<file path="src/rtl/ad9783_pkg.sv">
// ad9783_pkg: register map, sequencer states and frame builder for the AD9783 SPI configuration
package ad9783_pkg;
  localparam logic [4:0] ADDR_MODE   = 5'h0A;
  localparam logic [4:0] ADDR_FSC1_L = 5'h0B;
  localparam logic [4:0] ADDR_FSC1_H = 5'h0C;
  localparam logic [4:0] ADDR_FSC2_L = 5'h0F;
  localparam logic [4:0] ADDR_FSC2_H = 5'h10;
  localparam logic [2:0] NUM_FRAMES  = 3'd5;
  typedef enum logic [2:0] {RST_HOLD, RST_WAIT, LOAD, SHIFT, GAP, IDLE} state_t;
  typedef struct packed {
    logic [1:0] dac2_mode;
    logic [9:0] dac2_fsc;
    logic [1:0] dac1_mode;
    logic [9:0] dac1_fsc;
  } cfg_t;
  // Instruction byte is {R/W=0, N=00, addr}; the data byte follows.
  function automatic logic [15:0] frame_word(input logic [2:0] idx, input cfg_t c);
    logic [4:0] addr;
    logic [7:0] data;
    addr = idx == 3'd0 ? ADDR_MODE : idx == 3'd1 ? ADDR_FSC1_L : idx == 3'd2 ? ADDR_FSC1_H :
           idx == 3'd3 ? ADDR_FSC2_L : ADDR_FSC2_H;
    data = idx == 3'd0 ? {4'b0, c.dac2_mode, c.dac1_mode} : idx == 3'd1 ? c.dac1_fsc[7:0] :
           idx == 3'd2 ? {6'b0, c.dac1_fsc[9:8]} : idx == 3'd3 ? c.dac2_fsc[7:0] :
           {6'b0, c.dac2_fsc[9:8]};
    return {3'b000, addr, data};
  endfunction
endpackage

</file>
<file path="src/rtl/ad9783_spi_cfg_tx16.sv">
// spi_tx16: shifts one 16-bit 3-wire SPI write frame MSB first; SCLK idles low, data changes on falling edges
module spi_tx16 #(
  parameter int CLK_DIV = 2
) (
  input  logic        clk,
  input  logic        rst_n,
  input  logic        start,
  input  logic [15:0] data,
  output logic        done,
  output logic        csb,
  output logic        sclk,
  output logic        sdo,
  output logic        sdo_oe
);
  localparam logic [7:0] DIV_LAST = 8'(CLK_DIV - 1);
  logic [7:0]  div;
  logic [3:0]  nfall;
  logic [14:0] sh;
  logic        tick;
  assign tick = !csb && div == DIV_LAST;
  // done is combinational so the sequencer leaves SHIFT on the same edge csb rises
  assign done = tick && sclk && nfall == 4'd15;
  always_ff @(posedge clk or negedge rst_n)
    if (!rst_n) begin
      csb    <= 1'b1;
      sclk   <= 1'b0;
      sdo    <= 1'b0;
      sdo_oe <= 1'b0;
      div    <= '0;
      nfall  <= '0;
      sh     <= '0;
    end else if (start) begin
      csb    <= 1'b0;
      sdo_oe <= 1'b1;
      sdo    <= data[15];
      sh     <= data[14:0];
      sclk   <= 1'b0;
      div    <= '0;
      nfall  <= '0;
    end else if (!csb) begin
      div <= tick ? 8'd0 : div + 8'd1;
      if (tick) sclk <= !sclk;
      if (done) begin
        csb    <= 1'b1;
        sdo_oe <= 1'b0;
        sdo    <= 1'b0;
      end else if (tick && sclk) begin
        sdo   <= sh[14];
        sh    <= {sh[13:0], 1'b0};
        nfall <= nfall + 4'd1;
      end
    end
endmodule

</file>
<file path="src/rtl/ad9783_spi_cfg.sv">
// ad9783_spi_cfg: pulses the AD9783 reset, writes its 5 config registers over SPI, and rewrites on any change
import ad9783_pkg::*;
module ad9783_spi_cfg #(
  parameter int CLK_DIV  = 2,
  parameter int RST_CYC  = 50,
  parameter int WAIT_CYC = 100,
  parameter int CS_GAP   = 4
) (
  input  logic       clk_5m_bufg,
  input  logic       rst_glb_n,
  input  logic [9:0] dac1_fsc,
  input  logic [1:0] dac1_mode,
  input  logic [9:0] dac2_fsc,
  input  logic [1:0] dac2_mode,
  output logic       spi_csb,
  output logic       spi_clk,
  output logic       spi_sdo,
  output logic       spi_sdo_oe,
  output logic       spi_rst,
  output logic       cfg_busy,
  output logic       cfg_done
);
  localparam logic [15:0] RST_LAST  = 16'(RST_CYC - 1);
  localparam logic [15:0] WAIT_LAST = 16'(WAIT_CYC - 1);
  localparam logic [15:0] GAP_LAST  = 16'(CS_GAP - 1);
  state_t      state, nxt;
  logic [15:0] cnt;
  logic [2:0]  idx;
  cfg_t        live, snap;
  logic        tx_done;
  assign live = {dac2_mode, dac2_fsc, dac1_mode, dac1_fsc};
  always_comb begin
    nxt = state;
    case (state)
      RST_HOLD: nxt = cnt == RST_LAST ? RST_WAIT : RST_HOLD;
      RST_WAIT: nxt = cnt == WAIT_LAST ? LOAD : RST_WAIT;
      LOAD:     nxt = SHIFT;
      SHIFT:    nxt = tx_done ? GAP : SHIFT;
      GAP:      nxt = cnt != GAP_LAST ? GAP : idx == NUM_FRAMES - 3'd1 ? IDLE : LOAD;
      IDLE:     nxt = live != snap ? LOAD : IDLE;
      default:  nxt = RST_HOLD;
    endcase
  end
  // A sequence start is any entry to LOAD not coming from GAP; only then is the snapshot taken.
  always_ff @(posedge clk_5m_bufg or negedge rst_glb_n)
    if (!rst_glb_n) begin
      state    <= RST_HOLD;
      cnt      <= '0;
      idx      <= '0;
      snap     <= '0;
      spi_rst  <= 1'b1;
      cfg_busy <= 1'b1;
      cfg_done <= 1'b0;
    end else begin
      state <= nxt;
      cnt   <= nxt != state ? 16'd0 : cnt + 16'd1;
      if (nxt == LOAD && state != GAP) begin
        snap <= live;
        idx  <= '0;
      end else if (nxt == LOAD) idx <= idx + 3'd1;
      spi_rst  <= nxt == RST_HOLD;
      cfg_busy <= nxt != IDLE;
      cfg_done <= state == IDLE && live == snap;
    end
  spi_tx16 #(.CLK_DIV(CLK_DIV)) u_tx (
    .clk    (clk_5m_bufg),
    .rst_n  (rst_glb_n),
    .start  (state == LOAD),
    .data   (frame_word(idx, snap)),
    .done   (tx_done),
    .csb    (spi_csb),
    .sclk   (spi_clk),
    .sdo    (spi_sdo),
    .sdo_oe (spi_sdo_oe)
  );
endmodule
</file>
<file path="config.mk">
export PLATFORM = asap7
export DESIGN_NAME = ad9783_spi_cfg
export DESIGN_NICKNAME = d
export VERILOG_FILES = /design/src/rtl/ad9783_pkg.sv /design/src/rtl/ad9783_spi_cfg_tx16.sv /design/src/rtl/ad9783_spi_cfg.sv
export SDC_FILE = /design/constraint.sdc
export NUM_CORES = 1
export LEC_CHECK = 0
export BUFFER_PORTS_ARGS = -buffer_cell BUFx2_ASAP7_75t_R
export CORE_UTILIZATION = 55
export CORNER = WC
export DETAILED_ROUTE_END_ITERATION = 6
export GPL_ROUTABILITY_DRIVEN = 0
export PLACE_DENSITY_LB_ADDON = 0.12
export SLEW_MARGIN = 20
export SYNTH_ARGS = -nofsm -noshare
export SYNTH_HDL_FRONTEND = slang
export SYNTH_SLANG_ARGS = --single-unit
</file>
<file path="constraint.sdc">
# times in ps, capacitances in fF
create_clock -name clk_5m_bufg -period 500 [get_ports clk_5m_bufg]
set_input_delay 25 -clock clk_5m_bufg [delete_from_list [all_inputs] [get_ports clk_5m_bufg]]
set_output_delay 25 -clock clk_5m_bufg [all_outputs]
set_load 5 [all_outputs]
</file>
==> results_dict.tcl, run 1 <==
set metrics [dict create \
    vias 5164 \
    critPathArrivalTime_ps 572 \
    final_hold_viol_count 0 \
    max_freq_ghz 2.057 \
    wl_m4_um 129 \
    grt_overflow 0 \
    nets 703 \
    cts_tree "done" \
    die_w_um 13.05 \
    clkTransAtPathRegs_ps 36 \
    worstPathRequired_ps 586 \
    wl_per_cell_um 1.775 \
    syn_avg_cell_area_um2 0.1435 \
    io_pins 33 \
    grt_max_degree 37 \
    slew_viol_final 0 \
    fin_crit_sh 0.9721 \
    finClkSkew_ps 6.411 \
    synth_compound_area_frac 0.1383 \
    end_kind "flop" \
    relSlewSlack 0.5198 \
    ys_seq_area_frac 0.4515 \
    post-dp-hpwl_um 948.5 \
    yosys_warnings 1 \
    synth_async_sr_flop_share 1.000 \
    slowest_delay_ps 105 \
    worstSetupPathType "flop to flop" \
    fillers 660 \
    grt_usage 0.1017 \
    r2r_end "snap[5]" \
    r2r_slack_ps 14 \
    final_layout_size_suffix_gt1_frac 0.3535 \
    hold_ws_ps 14.89 \
    top_layer "M5" \
    hold_start "dac1_fsc[3]" \
    drc 0 \
    register_area_um2 30.33 \
    route.m3.wl_um 691 \
    ir_drop_mv 1.853 \
    cp_max_fo 26 \
    tightestPinTransition_ps 153.7 \
    n_antenna_cell 0 \
    synth_fa_ha_area_frac 0 \
    period_minus_slack_ps 486.0 \
    power.leakage_nw 958.8 \
    drt_wl_total_um 1347 \
    multi_input_area_um2 32.62 \
    p_per_area_mw_per_mm2 2558 \
    status "complete, no violations" \
    crit_chain "XOR2x2, AND4x1, AND5x1, AO31x2, BUFx6f, NAND2x1, BUFx2, AO21x1" \
    port_buffers 32 \
    grt_pass1_vias 4675 \
    ys_seq_elements 80 \
    final_antenna_net_count 0 \
    synth-xor-area-share 0.08379 \
    slowest_stage "DFFASRHQNx1" \
    yosys.area_share.simple 0.2633 \
    setup_viol 0 \
    grt_pass1_wl_um 2212 \
    netlist_instances 468 \
    setup.worst_path.end "snap[5]" \
    fp-row-count 40 \
    reg2regPathDepth 8 \
    cts_buffer_depth 2 \
    core_region_area_um2 119.0 \
    synthFlopType "DFFASRHQNx1" \
    die_y_um 13.05 \
    syn_area_um2 67.17 \
    clkLatencyLatePin_ps 92 \
    initial_core_util 0.5646 \
    synth_comb_area_leader "simple AND/OR/NAND/NOR gates" \
    cts_sinks 80 \
    rsz0062_at_grt "no" \
    syn_to_final_growth_pct 24.01 \
    startpoint_type "flop" \
    wl_m2_um 496 \
    placed_area_um2 77.46 \
    floorplan.die_area_um2 170.3 \
    cp-startpoint "snap[19]" \
    first_iter_violations 146 \
    maxCapViolCount 0 \
    cts_buffers 9 \
    htreeDepth 3 \
    root_buffer "BUFx4" \
    avgViaCountPerCell 6.804 \
    first_pass_iters 4 \
    r2r-start "snap[19]" \
    fin_area_um2 83.30 \
    hold_path.class "input port to flop" \
    ys_types 36 \
]
[critical path, delay by kind of cell, from the launching register on]
kind / cells / cell delay [ps]
AOI/OAI and AO/OA: 2 / 84
buffers and inverters: 2 / 93
DFF: 1 / 105
xor gates and xnor gates: 1 / 58
and+or+nand+nor: 3 / 134
[synthesized netlist by cell type (3+ instances only)]
| cell | instances | area [um2] |
|---|---|---|
| AND5x1 | 6 | 0.6998 |
| OR2x2 | 6 | 0.5249 |
| NAND2x1 | 42 | 3.674 |
| OAI22x1 | 4 | 0.5832 |
| NOR2x1 | 3 | 0.2624 |
| AND4x1 | 22 | 2.245 |
| AND3x1 | 53 | 4.636 |
| INVx1 | 50 | 2.187 |
| AOI21x1 | 9 | 1.050 |
| XOR2x2 | 30 | 4.811 |
| AND2x2 | 19 | 1.662 |
| OR4x1 | 5 | 0.5103 |
| NAND3x1 | 3 | 0.4811 |
| AO21x1 | 48 | 4.199 |
| OA211x2 | 11 | 1.283 |
| OR5x1 | 6 | 0.6998 |
| OR3x1 | 19 | 1.662 |
| DFFASRHQNx1 | 80 | 30.33 |
| XNOR2x2 | 4 | 0.6415 |
| BUFx2 | 20 | 1.458 |
| OA21x2 | 3 | 0.3062 |
| OAI21x1 | 6 | 0.6998 |
| AND4x2 | 3 | 0.3499 |
[per-layer routing]
metal | global-route usage | vias to the layer above
M3 | 0.2035 | 325
M2 | 0.2503 | 2857
M1 | - | 1949
M5 | 0.02803 | 0
M4 | 0.01786 | 33
M7 | 0 | -
M6 | 0 | 0
[final cells by class]
type,instances,area share
clock buffer,12,0.01488
clock inverter,1,0.0008752
inverter,51,0.02696
multi-input combinational,312,0.3916
sequential,80,0.3641
tap,80,0.02801
tie,80,0.04201
timing repair buffer,143,0.1316
[logic make-up (layout without fill, tap and decap cells)]
family | count (synthesis) | count (layout)
other | 1 | 80
AOI/OAI and AO/OA | 88 | 88
xor gates and xnor gates | 35 | 35
and+or+nand+nor | 189 | 189
DFF | 80 | 80
buffers and inverters | 75 | 207
[metrics by stage]
stage / utilization / std cells / setup WS, ps / power [mW] / setup TNS (ps)
6_report: 0.7001 / 759 / 13.96 / 0.2131 / 0
5_1_grt: 0.7001 / 759 / 1.627 / 0.2205 / 0
4_1_cts: 0.6949 / 755 / 1.448 / 0.2131 / 0
3_5_place_dp: 0.6511 / 689 / -0.2657 / 0.1284 / -0.7201
3_3_place_gp: 0.6511 / 689 / 7.438 / 0.1281 / 0
2_1_floorplan: - / 547 / -21.06 / 0.1187 / -21.90
[worst min-delay path by stage]
stage | endpoint | depth (start not counted)
after global placement | snap[19] | 2
final | snap[3] | 4
after floorplan | cfg_busy | 0
after global routing | snap[4] | 4
after CTS | snap[20] | 4
after detailed placement | snap[20] | 2
[registers in the layout, summed over array words and instances, names as in the netlist]
name and cells:
u_tx.nfall 4, u_tx.sh 15, snap 24, u_tx.csb 1, state 3, u_tx.sclk 1
idx 3, cnt 16, u_tx.div 8, spi_rst 1, cfg_done 1, u_tx.sdo 1
u_tx.sdo_oe 1, cfg_busy 1
[layout by cell type, fill, tap and decap left out, types with 21 or more instances in the layout]
| cell | n |
|---|---|
| BUFx2 | 136 |
| DFFASRHQNx1 | 80 |
| TIEHIx1 | 80 |
| AND3x1 | 53 |
| INVx1 | 50 |
| AO21x1 | 48 |
| NAND2x1 | 42 |
| XOR2x2 | 30 |
| AND4x1 | 21 |
[power breakdown]
group / leakage, nW / switching [mW] / internal, mW
registers: 170 / 0.00200 / 0.0973
clock network: 21.1 / 0.0464 / 0.0343
logic: 768 / 0.0144 / 0.0177
[timing repair]
item	4_1_cts	5_1_grt
hold endpoints to repair	63	0
gates resized for setup	1	4
endpoints found under the setup margin	20	33
setup buffers	0	2
hold buffers	53	0
No activity file was read; power rests on OpenSTA's default activity.
==> inputs of run 2 (changes only) <==
- BUFFER_PORTS_ARGS: -buffer_cell BUFx2_ASAP7_75t_R -> -buffer_cell BUFx3_ASAP7_75t_R
- MAX_ROUTING_LAYER: not set -> M5
==> results_dict.tcl, run 2 (synthesized netlist as in run 1, its figures left out) <==
set metrics [dict create \
    status "complete, no violations" \
    final_layout_size_suffix_gt1_frac 0.3572 \
    cts_buffers 9 \
    slew_viol_final 0 \
    nets 704 \
    multi_input_area_um2 32.62 \
    power_frac_seq 0.425 \
    syn_to_final_growth_pct 25.53 \
    drc 0 \
    end_kind "flop" \
    critPathArrivalTime_ps 573 \
    floorplan.die_area_um2 170.3 \
    worstPathRequired_ps 585 \
    grt_max_degree 37 \
    p_int_mw 0.1683 \
    final_antenna_net_count 0 \
    grt_pass1_wl_um 2240 \
    p_sw_frac 0.2769 \
    utilization 0.7087 \
    avgViaCountPerCell 6.676 \
    cts_buffer_depth 2 \
    n_antenna_cell 0 \
    hold_path.class "input port to flop" \
    io_pins 33 \
    power_frac_clock 0.431 \
    first_iter_violations 149 \
    grt_pass1_vias 4746 \
    clkLatencyLatePin_ps 93 \
    final_common_cell "BUFx2" \
    finClkSkew_ps 7.203 \
    fin_crit_sh 0.9754 \
    largest_reg_flops 24 \
    initial_core_util 0.5646 \
    tightestPinTransition_ps 148.9 \
    max_freq_ghz 2.051 \
    root_buffer "BUFx4" \
    htreeDepth 3 \
    p_comb_frac 0.145 \
    final_hold_viol_count 0 \
    grt_usage 0.1343 \
    vias 5094 \
    port_buffers 32 \
    startpoint_type "flop" \
    post-dp-hpwl_um 949.7 \
    p_per_area_mw_per_mm2 2776 \
    first_pass_iters 6 \
    power.switching_mw 0.06480 \
    ir_drop_mv 1.886 \
    fp-row-count 40 \
    die_w_um 13.05 \
    relSlewSlack 0.5348 \
    power.total_mw 0.2341 \
    core_region_area_um2 119.0 \
    worstSetupPathType "flop to flop" \
    cts_sinks 80 \
    place_ws_ps -5.358 \
    register_area_um2 30.33 \
    placed_area_um2 77.81 \
    power.leakage_nw 987.3 \
    grt_overflow 0 \
    clkTransAtPathRegs_ps 37 \
    fillers 627 \
    period_minus_slack_ps 487.7 \
    cp_max_fo 26 \
    maxCapViolCount 0 \
    postLayoutSetupSlackWorst_ps 12.32 \
    fin_area_um2 84.32 \
    drt_wl_total_um 1357 \
    wl_per_cell_um 1.779 \
    cts_tree "done" \
    die_y_um 13.05 \
    setup_viol 0 \
    layout_common_cells "BUFx2 (108), DFFASRHQNx1 (80), TIEHIx1 (80), AND3x1 (53), INVx1 (50)" \
    fin_setup_tns_ps 0 \
    largestRegisters "snap (24), cnt (16), u_tx.sh (15)" \
    top_register "snap" \
]
[run 2: stage by stage]
stage / hold WS [ps] / std cells
2_1_floorplan: -17.84 / 547
3_3_place_gp: 61.61 / 688
3_5_place_dp: 62.04 / 688
4_1_cts: 8.454 / 758
5_1_grt: 6.176 / 763
6_report: 12.69 / 763
[run 2: layer usage]
metal | wire length [um] | GRT usage
M2 | 498 | 0.2505
M3 | 680 | 0.2024
M4 | 138 | 0.02071
M5 | 40 | 0.03295
M6 | 0 | -
M7 | 0 | -
[run 2: worst max-delay path, stage by stage, from the launching register on]
cell	delay (ps)
DFFASRHQNx1	104
XOR2x2	57
AND4x1	44
AND5x1	69
AO31x2	44
BUFx6f	42
NAND2x1	26
BUFx2	48
AO21x1	39
[run 2: power groups by stage]
stage	Sequential [mW]	Combinational [mW]	Clock, mW
after floorplan	0.102	0.0165	0
after global placement	0.102	0.0268	0
after detailed placement	0.102	0.0269	0
after CTS	0.0993	0.0326	0.102
after global routing	0.0994	0.0358	0.107
final	0.0994	0.0339	0.101
[run 2: final timing paths]
kind | cells past startpoint | endpoint | slack [ps] | from
worst min register to register | 1 | u_tx.nfall[3] | 88 | u_tx.nfall[3]
worst max-delay path | 8 | snap[9] | 12 | snap[15]
min in group asynchronous | 5 | cfg_busy | 18 | rst_glb_n
worst min-delay path | 4 | snap[15] | 13 | dac2_fsc[3]
worst max register to register | 8 | snap[9] | 12 | snap[15]
max in group asynchronous | 7 | snap[18] | 343 | rst_glb_n
[run 2: what timing repair did]
action / 4_1_cts / 5_1_grt
hold buffers: 53 / 0
setup buffers: 1 / 3
resized for setup: 2 / 3
endpoints found under the hold margin: 63 / 0
setup endpoints to repair: 22 / 24
[run 2: layout make-up]
type | instances | area share
multi-input cells | 312 | 0.3868
flip-flops and latches | 80 | 0.3597
inverters | 51 | 0.02663
clock buffers | 15 | 0.02162
well taps | 80 | 0.02767
tie cells | 80 | 0.04150
repair buffers | 144 | 0.1352
clock inverters | 1 | 0.0008646
